File: config.mk
export PLATFORM = asap7
export DESIGN_NAME = pose_cmd_scheduler
export DESIGN_NICKNAME = d
export VERILOG_FILES = /design/src/rtl/pose_pkg.sv /design/src/rtl/ps2_key_decoder.sv /design/src/rtl/pose_cmd_scheduler.sv
export SDC_FILE = /design/constraint.sdc
export NUM_CORES = 1
export LEC_CHECK = 0
export CORE_UTILIZATION = 40
export CORNER = WC
export DETAILED_ROUTE_END_ITERATION = 6
export DONT_BUFFER_PORTS = 1
export HOLD_SLACK_MARGIN = 5.0
export PLACE_DENSITY_LB_ADDON = 0.15
export SLEW_MARGIN = 20
export SYNTH_ARGS = -nofsm -noshare
export SYNTH_HDL_FRONTEND = slang
export SYNTH_SLANG_ARGS = --single-unit
File: constraint.sdc
# times in ps, capacitances in fF
create_clock -name CLOCK_50 -period 739 [get_ports CLOCK_50]
set_input_delay 221.7 -clock CLOCK_50 [delete_from_list [all_inputs] [get_ports CLOCK_50]]
set_output_delay 221.7 -clock CLOCK_50 [all_outputs]
set_load 5 [all_outputs]
File: src/rtl/pose_pkg.sv
// Shared key, axis and scan-code definitions for the PS/2 driven pose command scheduler.
package pose_pkg;

  localparam int NUM_KEYS = 12;

  typedef enum logic [3:0] {
    KEY_W, KEY_A, KEY_S, KEY_D, KEY_SHIFT, KEY_SPACE,
    KEY_UP, KEY_DOWN, KEY_RIGHT, KEY_LEFT, KEY_IN, KEY_OUT
  } key_e;

  typedef enum logic [2:0] {
    AXIS_X, AXIS_Y, AXIS_Z, AXIS_ALPHA, AXIS_BETA, AXIS_GAMMA
  } axis_e;

  localparam logic [7:0] SC_EXT   = 8'hE0;
  localparam logic [7:0] SC_BRK   = 8'hF0;
  localparam logic [7:0] SC_W     = 8'h1D;
  localparam logic [7:0] SC_A     = 8'h1C;
  localparam logic [7:0] SC_S     = 8'h1B;
  localparam logic [7:0] SC_D     = 8'h23;
  localparam logic [7:0] SC_SHIFT = 8'h12;
  localparam logic [7:0] SC_SPACE = 8'h29;
  localparam logic [7:0] SC_UP    = 8'h75;
  localparam logic [7:0] SC_DOWN  = 8'h72;
  localparam logic [7:0] SC_RIGHT = 8'h74;
  localparam logic [7:0] SC_LEFT  = 8'h6B;
  localparam logic [7:0] SC_IN    = 8'h73;
  localparam logic [7:0] SC_OUT   = 8'h70;

  typedef struct packed {
    axis_e axis;
    logic  neg;
  } key_dir_t;

  typedef struct packed {
    logic hit;
    key_e key;
  } key_lookup_t;

  function automatic key_lookup_t lookup_key(input logic [7:0] code);
    lookup_key = '{hit: 1'b1, key: KEY_W};
    case (code)
      SC_W:     lookup_key.key = KEY_W;
      SC_A:     lookup_key.key = KEY_A;
      SC_S:     lookup_key.key = KEY_S;
      SC_D:     lookup_key.key = KEY_D;
      SC_SHIFT: lookup_key.key = KEY_SHIFT;
      SC_SPACE: lookup_key.key = KEY_SPACE;
      SC_UP:    lookup_key.key = KEY_UP;
      SC_DOWN:  lookup_key.key = KEY_DOWN;
      SC_RIGHT: lookup_key.key = KEY_RIGHT;
      SC_LEFT:  lookup_key.key = KEY_LEFT;
      SC_IN:    lookup_key.key = KEY_IN;
      SC_OUT:   lookup_key.key = KEY_OUT;
      default:  lookup_key.hit = 1'b0;
    endcase
  endfunction

  function automatic key_dir_t key_dir(input key_e k);
    case (k)
      KEY_W:     key_dir = '{AXIS_Z, 1'b1};
      KEY_A:     key_dir = '{AXIS_X, 1'b1};
      KEY_S:     key_dir = '{AXIS_Z, 1'b0};
      KEY_D:     key_dir = '{AXIS_X, 1'b0};
      KEY_SHIFT: key_dir = '{AXIS_Y, 1'b1};
      KEY_SPACE: key_dir = '{AXIS_Y, 1'b0};
      KEY_UP:    key_dir = '{AXIS_BETA, 1'b1};
      KEY_DOWN:  key_dir = '{AXIS_BETA, 1'b0};
      KEY_RIGHT: key_dir = '{AXIS_GAMMA, 1'b0};
      KEY_LEFT:  key_dir = '{AXIS_GAMMA, 1'b1};
      KEY_IN:    key_dir = '{AXIS_ALPHA, 1'b1};
      KEY_OUT:   key_dir = '{AXIS_ALPHA, 1'b0};
      default:   key_dir = '{AXIS_X, 1'b0};
    endcase
  endfunction

  // Opposing key drives the same axis in the other direction.
  function automatic key_e opposing(input key_e k);
    case (k)
      KEY_W:     opposing = KEY_S;
      KEY_S:     opposing = KEY_W;
      KEY_A:     opposing = KEY_D;
      KEY_D:     opposing = KEY_A;
      KEY_SHIFT: opposing = KEY_SPACE;
      KEY_SPACE: opposing = KEY_SHIFT;
      KEY_UP:    opposing = KEY_DOWN;
      KEY_DOWN:  opposing = KEY_UP;
      KEY_RIGHT: opposing = KEY_LEFT;
      KEY_LEFT:  opposing = KEY_RIGHT;
      KEY_IN:    opposing = KEY_OUT;
      default:   opposing = KEY_IN;
    endcase
  endfunction

endpackage

File: src/rtl/ps2_key_decoder.sv
// PS/2 make/break decoder maintaining a bitmap of held mapped keys; E0 prefix does not alter mapping.
module ps2_key_decoder
  import pose_pkg::*;
(
  input  logic        clk,
  input  logic        rst_n,
  input  logic [7:0]  scan_code,
  input  logic        scan_valid,
  output logic [11:0] held
);

  typedef enum logic [1:0] {D_IDLE, D_EXT, D_BRK, D_EXT_BRK} dec_state_e;

  dec_state_e  state, state_next;
  logic [11:0] held_next;
  key_lookup_t lk;

  always_ff @(posedge clk or negedge rst_n) begin
    if (!rst_n) begin
      state <= D_IDLE;
      held  <= '0;
    end else begin
      state <= state_next;
      held  <= held_next;
    end
  end

  always_comb begin
    state_next = state;
    held_next  = held;
    lk         = lookup_key(scan_code);
    if (scan_valid) begin
      case (state)
        D_IDLE, D_EXT: begin
          if (scan_code == SC_EXT) begin
            state_next = D_EXT;
          end else if (scan_code == SC_BRK) begin
            state_next = (state == D_EXT) ? D_EXT_BRK : D_BRK;
          end else begin
            if (lk.hit) held_next[lk.key] = 1'b1;
            state_next = D_IDLE;
          end
        end
        default: begin
          if (lk.hit) held_next[lk.key] = 1'b0;
          state_next = D_IDLE;
        end
      endcase
    end
  end

endmodule

File: src/rtl/pose_cmd_scheduler.sv
// Slot-paced round-robin command scheduler for held pose keys.
// Optional POSE_SCHED_ACCEL_EN: quarter slot period once held has been steady for 16 slots.
module pose_cmd_scheduler
  import pose_pkg::*;
#(
  parameter int TICK_CYCLES = 10_000_000
) (
  input  logic        CLOCK_50,
  input  logic        resetn,
  input  logic [7:0]  scan_code,
  input  logic        scan_valid,
  output logic        cmd_valid,
  input  logic        cmd_ready,
  output logic [2:0]  cmd_axis,
  output logic        cmd_neg,
  output logic [11:0] held,
  output logic [7:0]  drop_cnt
);

  localparam int CW = $clog2(TICK_CYCLES);
  localparam logic [CW-1:0] LAST_FULL = CW'(TICK_CYCLES - 1);

  typedef enum logic {S_WAIT, S_ISSUE} sched_state_e;

  sched_state_e   state, state_next;
  logic [CW-1:0]  cnt;
  logic [CW-1:0]  last;
  logic           slot;
  key_e           ptr, pick;
  logic           found;
  logic           issue;
  logic [11:0]    eligible;
  logic [4:0]     idx;
  key_dir_t       dir;

  ps2_key_decoder u_dec (
    .clk        (CLOCK_50),
    .rst_n      (resetn),
    .scan_code  (scan_code),
    .scan_valid (scan_valid),
    .held       (held)
  );

`ifdef POSE_SCHED_ACCEL_EN
  localparam logic [CW-1:0] LAST_FAST = CW'(TICK_CYCLES / 4 - 1);
  logic [11:0] held_q;
  logic [4:0]  stable;

  always_ff @(posedge CLOCK_50 or negedge resetn) begin
    if (!resetn) begin
      held_q <= '0;
      stable <= '0;
    end else begin
      held_q <= held;
      if (held != held_q) begin
        stable <= '0;
      end else if (slot) begin
        if (held == '0)          stable <= '0;
        else if (stable != 5'd16) stable <= stable + 5'd1;
      end
    end
  end

  assign last = (stable == 5'd16) ? LAST_FAST : LAST_FULL;
`else
  assign last = LAST_FULL;
`endif

  // Counter may sit above a freshly shortened period, so compare with >=.
  assign slot      = (cnt >= last);
  assign cmd_valid = (state == S_ISSUE);
  assign issue     = (state == S_WAIT) && slot && found;
  assign dir       = key_dir(pick);

  always_comb begin
    eligible = '0;
    for (int i = 0; i < NUM_KEYS; i++)
      eligible[i] = held[i] & ~held[opposing(key_e'(4'(i)))];
  end

  always_comb begin
    found = 1'b0;
    pick  = ptr;
    idx   = '0;
    for (int off = 1; off <= NUM_KEYS; off++) begin
      idx = {1'b0, ptr} + 5'(off);
      if (idx >= 5'(NUM_KEYS)) idx = idx - 5'(NUM_KEYS);
      if (!found && eligible[idx[3:0]]) begin
        found = 1'b1;
        pick  = key_e'(idx[3:0]);
      end
    end
  end

  always_comb begin
    state_next = state;
    case (state)
      S_WAIT:  if (issue) state_next = S_ISSUE;
      default: if (cmd_ready) state_next = S_WAIT;
    endcase
  end

  always_ff @(posedge CLOCK_50 or negedge resetn) begin
    if (!resetn) begin
      state    <= S_WAIT;
      cnt      <= '0;
      ptr      <= KEY_OUT;
      cmd_axis <= '0;
      cmd_neg  <= 1'b0;
      drop_cnt <= '0;
    end else begin
      state <= state_next;
      cnt   <= slot ? '0 : cnt + 1'b1;
      if (issue) begin
        cmd_axis <= dir.axis;
        cmd_neg  <= dir.neg;
        ptr      <= pick;
      end
      if ((state == S_ISSUE) && slot && (drop_cnt != 8'hFF))
        drop_cnt <= drop_cnt + 8'd1;
    end
  end

endmodule

==> impl_results.md, run 1 <==
- WL M2: 630 um
- DIE WIDTH: 15.3 um
- Non-Filler Instances: 841
- Final nets: 756
- CTS tree: done
- WHS Path Cells: 1
- Average wire per standard cell: 1.95 um
- Fin crit share: 107%
- Largest area contributor in the netlist: DFFASRHQNx1
- Max-cap violations: 0
- Yosys reg bits: 54
- FMAX: 1270 MHz
- H-tree levels: 2
- CTS max path bufs: 2
- Final Util: 51.6%
- Setup violators final: 8
- Total gr overflow: 0
- Clk Latency, worst-skew pair: 89 ps
- Distinct cells, synth: 34
- Core Box Area: 171 um^2
- First-pass GRT wire length: 2.66 mm
- CTS clk-pin slew, worst paths: 45 ps
- CP required: 806 ps
- Vias in the first global route: 5515
- Routability Congestion: 0.603
- Ys Warns: 1
- DRC: 0
- HPWL Detailed: 1.28 mm
- Startpoint Class: flop
- Fill cells: 952
- Share of cells above drive strength 1: 39.9%
- Largest family of logic cells by synthesized area: simple AND/OR/NAND/NOR gates
- Diode count: 0
- Hold WC Path Type: flop to flop
- RSZ-0062 raised after global routing: yes
- Top post-synthesis cells by count: AND3x1, DFFASRHQNx1, NAND2x1
- Post-Route WL: 1.64 mm
- Pre-CTS WS: -60.2 ps
- Outcome: finished, violations left
- Initial DRC Count: 157
- Total track usage: 8.63%
- Worst R2R Setup Slack: -49 ps
- CTS Buf Count: 5
- Layout area overhead: 25.3%
- Max Transition Viols Final: 0
- Ys async rst share: 100%
- Setup crit end: cmd_neg
- Area share of the largest cell type after synthesis: 29.0%
- M4 wire length: 124 um
- M3 WL: 856 um
- Type of element capturing the critical path: flop
- Ports: 37
- Synth Instances: 562
- Sequential-to-total area share from yosys stat: 29.0%
- Routed vias/inst: 7.30
- R2r worst-path depth: 16
- Worst Path Arrival: 855 ps
- Slew headroom: 50.3%
- Xor/xnor share of the synthesized area: 3.63%
- Worst setup margin: -49.1 ps
- Final hold viol count: 0
- FF-to-FF End: cmd_neg
- Root Buffer: BUFx4
- Syn Area/Cell: 0.126 um^2
- Synth area leaders: DFFASRHQNx1, AND3x1, NAND2x1
- Detail Route Antenna Nets: 0
- Cell leakage power: 1260 nW
- Chip Height: 15.3 um
- Critical path class: flop to flop
- DP Cell Count: 821
- Largest net degree at the start of global routing: 55
- IO Port Bufs: 0
- Initial Util: 41.2%
- Failing checks: negative setup slack
- Least-Margin Pin Slew: 159 ps
- Crit path from: ptr[1]
- Rows: 48
- Adder-Cell Fraction of Synth Area: 0%
- Footprint of the multi-input gates: 47.4 um^2
- Clk_skew: 8.12 ps
- Post-Syn Area: 70.7 um^2
- Power per Cell Area: 1190 nW/um^2
- Simple-gate share of the synthesized area: 39.9%
- Drt first pass iters: 4
- Reg area: 20.5 um^2
- Post-synth top flop: DFFASRHQNx1
- Area fraction in compound gates after synthesis: 21.6%
- Min Tclk post-route: 788 ps
- Worst IR Drop VDD: 733 uV
- DIE AREA: 234 um^2
- R2R Path Start: ptr[1]
- Most numerous cell in the Yosys netlist: AND3x1
- Crit Path Max Fanout: 8
- Total number of vias: 6139
- Clock sinks: 54
## worst max-delay path: stages, from the launching register on
cell,delay (ps)
DFFASRHQNx1,101
BUFx6f,42
BUFx6f,33
NOR2x2,27
AO32x1,55
OR3x1,58
AO22x2,53
OR3x2,72
BUFx3,39
AND4x1,28
OA31x2,37
OA21x2,38
OA31x2,41
AO221x1,55
BUFx3,32
NAND2x1,15
AND3x1,36
## layout by cell type (no fill, tap or decap), types with 8 or more instances in the layout
| cell | count |
|---|---|
| AND2x2 | 34 |
| AND3x1 | 71 |
| AND4x1 | 30 |
| AO21x1 | 26 |
| AO221x1 | 10 |
| AO32x1 | 8 |
| BUFx2 | 116 |
| BUFx3 | 19 |
| BUFx6f | 15 |
| DFFASRHQNx1 | 54 |
| INVx1 | 31 |
| INVx2 | 9 |
| NAND2x1 | 44 |
| NOR2x1 | 17 |
| OA21x2 | 19 |
| OA31x2 | 10 |
| OAI21x1 | 13 |
| OR2x2 | 13 |
| OR3x1 | 33 |
| OR4x1 | 24 |
| TIEHIx1 | 54 |
| XNOR2x2 | 13 |
## state kept, by name, indices dropped and copies added (netlist names)
signal and count:
cmd_axis 3, cmd_neg 1, cmd_valid 1, cnt 24, drop_cnt 8, ptr 4, u_dec.held 12, u_dec.state 1
## layout make-up
cell class / count / share of cell area [%]
clock buffer: 5 / 0.576
clock inverter: 3 / 0.280
inverter: 42 / 2.29
multi-input combinational: 435 / 53.6
sequential: 54 / 23.1
tap: 96 / 3.16
tie: 54 / 2.67
timing repair buffer: 152 / 14.3
## worst min-delay path by stage
stage / startpoint / to
2_1_floorplan: drop_cnt[7] / drop_cnt[7]
3_3_place_gp: drop_cnt[7] / drop_cnt[7]
3_5_place_dp: drop_cnt[7] / drop_cnt[7]
4_1_cts: drop_cnt[7] / drop_cnt[7]
5_1_grt: resetn / u_dec.held[3]
6_report: drop_cnt[7] / drop_cnt[7]
## cell families after synthesis
kind of cell | count (synthesis)
buffers and inverters | 73
AND/OR/NAND/NOR | 299
XOR/XNOR | 16
flip-flops | 54
AO/OA/AOI/OAI | 119
other | 1
## where the power goes
part           internal, mW  leakage (nW)  switching [mW]  total (mW)
Combinational        0.0144          1140          0.0153      0.0308
Sequential           0.0404           107        0.000609      0.0411
Clock                0.0112          12.1          0.0223      0.0335
Total                0.0661          1260          0.0381       0.105
## per-layer routing
metal,up-vias,part of all wire [%],GRT usage [%]
M7,-,0,0
M3,334,52,18.9
M6,0,0,0
M2,3405,38,19.4
M1,2371,-,-
M5,0,1.9,1.51
M4,29,7.6,1.78
## metrics by stage
step / cell area (um^2) / power, mW / setup TNS (ps) / hold WS (ps)
after floorplan: 73.8 / 0.0642 / -300 / 83.6
after CTS: 88.1 / 0.106 / -192 / 87.9
after global placement: 85.0 / 0.0699 / -303 / 87.0
final: 88.5 / 0.105 / -259 / 87.1
after global routing: 88.5 / 0.110 / -377 / 88.3
after detailed placement: 85.0 / 0.0700 / -316 / 88.8
## timing repair
| item | in CTS | in global routing |
|---|---|---|
| hold buffers | 0 | 0 |
| resized for setup | 31 | 9 |
| endpoints found under the setup margin | 8 | 10 |
| setup buffers | 10 | 1 |
| hold endpoints to repair | 0 | 0 |
| gates cloned | 1 | 0 |
| pin swaps | 28 | 8 |
Note: power is estimated with default switching activity, not from simulation.
==> run 2: changes to the inputs <==
==> constraint.sdc (replaced) <==
# times in ps, capacitances in fF
create_clock -name CLOCK_50 -period 739 [get_ports CLOCK_50]
set_input_delay 110.85 -clock CLOCK_50 [delete_from_list [all_inputs] [get_ports CLOCK_50]]
set_output_delay 110.85 -clock CLOCK_50 [all_outputs]
set_load 5 [all_outputs]
==> impl_results.md, run 2 (synthesis results as in run 1) <==
- Layout area overhead: 25.6%
- Worst IR Drop VDD: 732 uV (-0.17%)
- Drt first pass iters: 4 (unchanged)
- Ports: 37 (unchanged)
- Routed vias/inst: 7.29 (-0.19%)
- Crit Path Max Fanout: 8 (unchanged)
- Worst Path Arrival: 854 ps (about the same)
- RSZ-0062 raised after global routing: yes
- CP top delay family: compound AO/OA/AOI/OAI gates
- IO Port Bufs: 0 (unchanged)
- Diode count: 0 (unchanged)
- Initial DRC Count: 131 (-17%)
- Min Hold Slack: 18.5 ps (-68.6 ps)
- Critical path class: flop to flop
- FMAX: 1270 MHz (+0.17%)
- First-pass GRT wire length: 2.64 mm (-0.41%)
- Critical Path Slowest Stage Cell: DFFASRHQNx1
- DRC: 0 (unchanged)
- CTS tree: done
- CP required: 806 ps (about the same)
- Max reg flops: 24 (unchanged)
- Total power: 107 uW (+1.4%)
- Biggest regs: cnt x24, u_dec.held x12, drop_cnt x8
- CP Cell Sequence: BUFx6f > BUFx6f > NOR2x2 > AO32x1 > OR3x1 > AO22x2 > OR3x2 > BUFx3 > AND4x1 > OA31x2 > OA21x2 > OA31x2 > AO221x1 > BUFx3 > NAND2x1 > AND3x1
- Least-Margin Pin Slew: 164 ps (+5.15 ps)
- Final nets: 758 (+0.26%)
- WL M2: 624 um (-0.95%)
- Largest net degree at the start of global routing: 55 (unchanged)
- Min Tclk post-route: 787 ps (-1.30 ps)
- Max-cap violations: 0 (unchanged)
- Most frequent cells in the layout: BUFx2, AND3x1, DFFASRHQNx1, TIEHIx1, NAND2x1
- Total track usage: 8.58% (-0.054 points)
- Hold WC Path Type: primary input to async pin
- Setup violators final: 8 (unchanged)
- M3 WL: 859 um (+0.35%)
- Biggest register: cnt
- Rows: 48 (unchanged)
- H-tree levels: 2 (unchanged)
- Average wire per standard cell: 1.94 um (-0.48%)
- Failing checks: negative setup slack
- Type of element capturing the critical path: flop
- Power per Cell Area: 1210 nW/um^2 (+1.2%)
- Post-Route WL: 1.64 mm (-0.24%)
- CP bufs+invs: 4 (unchanged)
- Final hold viol count: 0 (unchanged)
- Initial Util: 41.2% (unchanged)
- Clk_skew: 8.02 ps (-0.0932 ps)
- Crit path from: ptr[1]
- R2R Path Start: ptr[1]
- CTS Buf Count: 5 (unchanged)
- Worst R2R Setup Slack: -48 ps (about the same)
- Chip Height: 15.3 um (unchanged)
- Fin Setup TNS: -256 ps (+3.41 ps)
- Fin crit share: 106% (-0.18 points)
- Routability Congestion: 0.603 (unchanged)
- Clk Latency, worst-skew pair: 89 ps (about the same)
- Share of cells above drive strength 1: 40.0% (+0.16 points)
- M4 wire length: 123 um (-0.81%)
- Vias in the first global route: 5501 (-0.25%)
- HPWL Detailed: 1.28 mm (unchanged)
- Total number of vias: 6142 (+0.049%)
- Outcome: finished, violations left
- Final Util: 51.8% (+0.14 points)
- DIE WIDTH: 15.3 um (unchanged)
- Cell leakage power: 1270 nW (+0.34%)
- DIE AREA: 234 um^2 (unchanged)
- Most common cell after layout, fill and taps aside: BUFx2
- Core Box Area: 171 um^2 (unchanged)
- CTS clk-pin slew, worst paths: 46 ps (about the same)
- CTS max path bufs: 2 (unchanged)
- Worst path max stage delay: 101 ps (about the same)
- Total gr overflow: 0 (unchanged)
- Clock sinks: 54 (unchanged)
- Root Buffer: BUFx4
- Max Transition Viols Final: 0 (unchanged)
- Slew headroom: 48.7% (-1.6 points)
- Detail Route Antenna Nets: 0 (unchanged)
- Worst setup margin: -47.8 ps (+1.30 ps)
- Startpoint Class: flop
## run 2: changes by cell type in the layout (fill, tap and decap cells not counted), sizes merged
cell,delta
BUF,+2
## run 2: path summary, 6_finish.rpt
| kind | endpoint | cells past startpoint |
|---|---|---|
| worst max-delay path | cmd_neg | 16 |
| max in group asynchronous | ptr[0] | 1 |
| min in group CLOCK_50 | cmd_valid | 2 |
| worst max register to register | cmd_neg | 16 |
| worst min-delay path | cmd_neg | 1 |
| worst min register to register | drop_cnt[7] | 1 |
## run 2: layer usage
metal / share of wire [%] / GRT usage [%]
M2: 38 / 19.3
M3: 52 / 18.9
M4: 7.5 / 1.73
M5: 1.9 / 1.44
M6: 0 / 0
M7: 0 / 0
## run 2: metrics by stage
step	worst slack (ps)	instance area, um^2	instances
after floorplan	-66.4	73.8	615
after global placement	-53.0	85.0	821
after detailed placement	-60.2	85.0	821
after CTS	-37.7	88.3	842
after global routing	-65.2	88.8	843
final	-47.8	88.8	843
## run 2: worst reg2reg max path, delay by kind of cell, from the launching register on
family | cells | stage delay (ps)
AOI/OAI and AO/OA | 6 | 281
and+or+nand+nor | 6 | 236
buffers and inverters | 4 | 149
DFF | 1 | 101
## run 2: timing repair
| item | 4_1_cts | 5_1_grt |
|---|---|---|
| endpoints found under the setup margin | 8 | 10 |
| setup buffers | 10 | 1 |
| cloned | 1 | 0 |
| pin swaps | 28 | 8 |
| hold buffers | 2 | 0 |
| hold endpoints to repair | 55 | 0 |
## run 2: cell type report
| cell class | instances | area (um^2) |
|---|---|---|
| Clock buffer | 5 | 0.510 |
| Clock inverter | 3 | 0.248 |
| Fill cell | 952 | 82.7 |
| Inverter | 42 | 2.03 |
| Multi-Input combinational cell | 435 | 47.4 |
| Sequential cell | 54 | 20.5 |
| Tap cell | 96 | 2.80 |
| Tie cell | 54 | 2.36 |
| Timing Repair Buffer | 154 | 12.9 |
## run 2: report_power, final
group | internal (mW) | switching, mW | leakage, nW
Combinational | 0.0147 | 0.0165 | 1150
Clock | 0.0112 | 0.0222 | 12.1
Sequential | 0.0404 | 0.000606 | 107
Total | 0.0664 | 0.0394 | 1270
==> run 3: changes to the inputs <==
--- a/config.mk
+++ b/config.mk
@@ -5,7 +5,7 @@
 export SDC_FILE = /design/constraint.sdc
 export NUM_CORES = 1
 export LEC_CHECK = 0
-export CORE_UTILIZATION = 40
+export CORE_UTILIZATION = 35
 export CORNER = WC
 export DETAILED_ROUTE_END_ITERATION = 6
 export DONT_BUFFER_PORTS = 1
==> impl_results.md, run 3 (synthesis results as in run 1) <==
- Outcome: finished, violations left
- Failing checks: negative setup slack
- Worst setup margin: -45.2 ps (+2.65 ps)
- CTS clk-pin slew, worst paths: 45 ps (about the same)
- Worst R2R Setup Slack: -45 ps (+3 ps)
- Ports: 37 (unchanged)
- IO Port Bufs: 0 (unchanged)
- Diode count: 0 (unchanged)
- R2R Path Start: ptr[0]
- Initial Util: 35.6% (-5.6 points)
- Largest net degree at the start of global routing: 55 (unchanged)
- Max reg flops: 24 (unchanged)
- Setup violators final: 8 (unchanged)
- CTS Buf Count: 5 (unchanged)
- Average wire per standard cell: 2.04 um (+4.7%)
- Min Tclk post-route: 784 ps (-2.65 ps)
- Power share of the sequential group: 38.3% (about the same)
- Detail Route Antenna Nets: 0 (unchanged)
- Clock sinks: 54 (unchanged)
- Internal power: 68.3 uW (+3.0%)
- Fin crit share: 106% (-0.36 points)
- Max Transition Viols Final: 0 (unchanged)
- Cell leakage power: 1240 nW (-2.0%)
- RSZ-0062 raised after global routing: yes
- Crit Path Max Fanout: 6 (-2)
- Fill cells: 1066 (+12%)
- Clk pwr share: 32.1% (+0.8 points)
- Final hold viol count: 0 (unchanged)
- Vias in the first global route: 5563 (+1.1%)
- Crit path from: ptr[0]
- DIE AREA: 263 um^2 (+12%)
- R2r worst-path depth: 15 (-1)
- CTS tree: done
- Routability Congestion: 0.614 (+1.7%)
- Clk Latency, worst-skew pair: 88 ps (about the same)
- Total gr overflow: 0 (unchanged)
- Worst IR Drop VDD: 656 uV (-10%)
- Net Sw Frac: 35.3% (-1.5 points)
- Biggest register: cnt
- Slew headroom: 45.9% (-2.8 points)
- DP Cell Count: 827 (+0.73%)
- Total number of vias: 6092 (-0.81%)
- Power per Cell Area: 1210 nW/um^2 (+0.76%)
- Worst Path Arrival: 847 ps (-6 ps)
- CTS max path bufs: 2 (unchanged)
- Fin Setup TNS: -229 ps (+27.0 ps)
- Psw: 37.9 uW (-3.8%)
- DIE WIDTH: 16.2 um (+6.0%)
- Startpoint Class: flop
- Combinational power share: 29.6% (-0.7 points)
- Clk_skew: 7.00 ps (-1.02 ps)
- Non-Filler Instances: 852 (+1.1%)
- Chip Height: 16.2 um (+6.0%)
- Final nets: 760 (+0.26%)
- Least-Margin Pin Slew: 173 ps (+9.10 ps)
- Layout area overhead: 25.3%
- Post-Route WL: 1.73 mm (+5.9%)
- Core Box Area: 199 um^2 (+16%)
- Most common cell after layout, fill and taps aside: BUFx2
- FMAX: 1280 MHz (+0.34%)
- DRC: 0 (unchanged)
- Pre-CTS WS: -50.5 ps (+9.67 ps)
- Total power: 107 uW (+0.45%)
- Share of cells above drive strength 1: 39.6% (-0.45 points)
- Most frequent cells in the layout: BUFx2, AND3x1, DFFASRHQNx1, TIEHIx1, NAND2x1
- Root Buffer: BUFx4
- Type of element capturing the critical path: flop
- Drt first pass iters: 4 (unchanged)
- HPWL Detailed: 1.35 mm (+5.9%)
- Initial DRC Count: 70 (-47%)
- Setup crit end: cmd_neg
- FF-to-FF End: cmd_neg
- H-tree levels: 2 (unchanged)
- CP required: 802 ps (-4 ps)
- Hold WC Path Type: primary input to async pin
- Critical path class: flop to flop
- Routed vias/inst: 7.15 (-1.9%)
- Min Hold Slack: 16.3 ps (-2.19 ps)
- Rows: 52 (+8.3%)
- First-pass GRT wire length: 2.74 mm (+3.5%)
- Total track usage: 7.96% (-0.62 points)
- Biggest regs: cnt x24, u_dec.held x12, drop_cnt x8
- Max-cap violations: 0 (unchanged)
==> run 3: changes by cell type in the layout (fill, tap and decap cells not counted), sizes merged <==
cell	previous run	this run
BUF	159	162
INV	45	43
==> run 3: through the flow <==
step                instance area [um^2]  util [%]
floorplan                           73.8         -
global placement                    85.1      42.9
detailed placement                  85.1      42.9
CTS                                 87.8      44.2
global route                        88.5      44.6
finish                              88.5      44.6
==> run 3: area by class of cell <==
cell class / count / area, um^2 / area share, %
multi-input combinational: 435 / 47.2 / 53.3
sequential: 54 / 20.5 / 23.1
timing repair buffer: 156 / 12.7 / 14.3
tap: 104 / 3.03 / 3.43
tie: 54 / 2.36 / 2.67
inverter: 42 / 2.03 / 2.29
clock buffer: 6 / 0.685 / 0.774
clock inverter: 1 / 0.0729 / 0.0824
==> run 3: critical path, stage by stage (launching register included) <==
cell	delay, ps
DFFASRHQNx1	123
BUFx3	52
OR2x6	46
OR3x1	47
AND4x2	31
AO32x1	42
OR3x1	61
BUFx3	44
AND5x2	43
BUFx2	34
AOI211x1	21
OA21x2	40
OA31x2	41
AO221x1	50
OA31x2	46
AND3x1	36
==> run 3: routing by layer <==
layer | wire length (um) | share of wire [%] | GRT usage (%)
M2 | 650 | 37 | 17.1
M3 | 904 | 52 | 17.2
M4 | 124 | 7.2 | 2.06
M5 | 54 | 3.1 | 2.13
M6 | 0 | 0 | 0
M7 | 0 | 0 | 0
==> run 3: how the worst min path moves through the flow <==
stage,to,cells after the start
final,cmd_neg,1
after global routing,cmd_neg,1
after CTS,cmd_neg,1
after detailed placement,cmd_neg,0
after global placement,cmd_neg,0
after floorplan,ptr[0],0
==> run 3: power by group through the flow <==
stage	clock network (mW)	registers, mW	logic, mW
6_report	0.0345	0.0412	0.0318
3_3_place_gp	0	0.0425	0.0271
4_1_cts	0.0358	0.0411	0.0303
3_5_place_dp	0	0.0425	0.0273
5_1_grt	0.0383	0.0412	0.0332
2_1_floorplan	0	0.0427	0.0215
==> run 3: timing repair <==
item	in CTS	in global routing
hold buffers	2	0
hold endpoints to repair	55	0
setup buffers	8	7
gates cloned	1	0
pin swaps	36	8
endpoints found under the setup margin	8	10
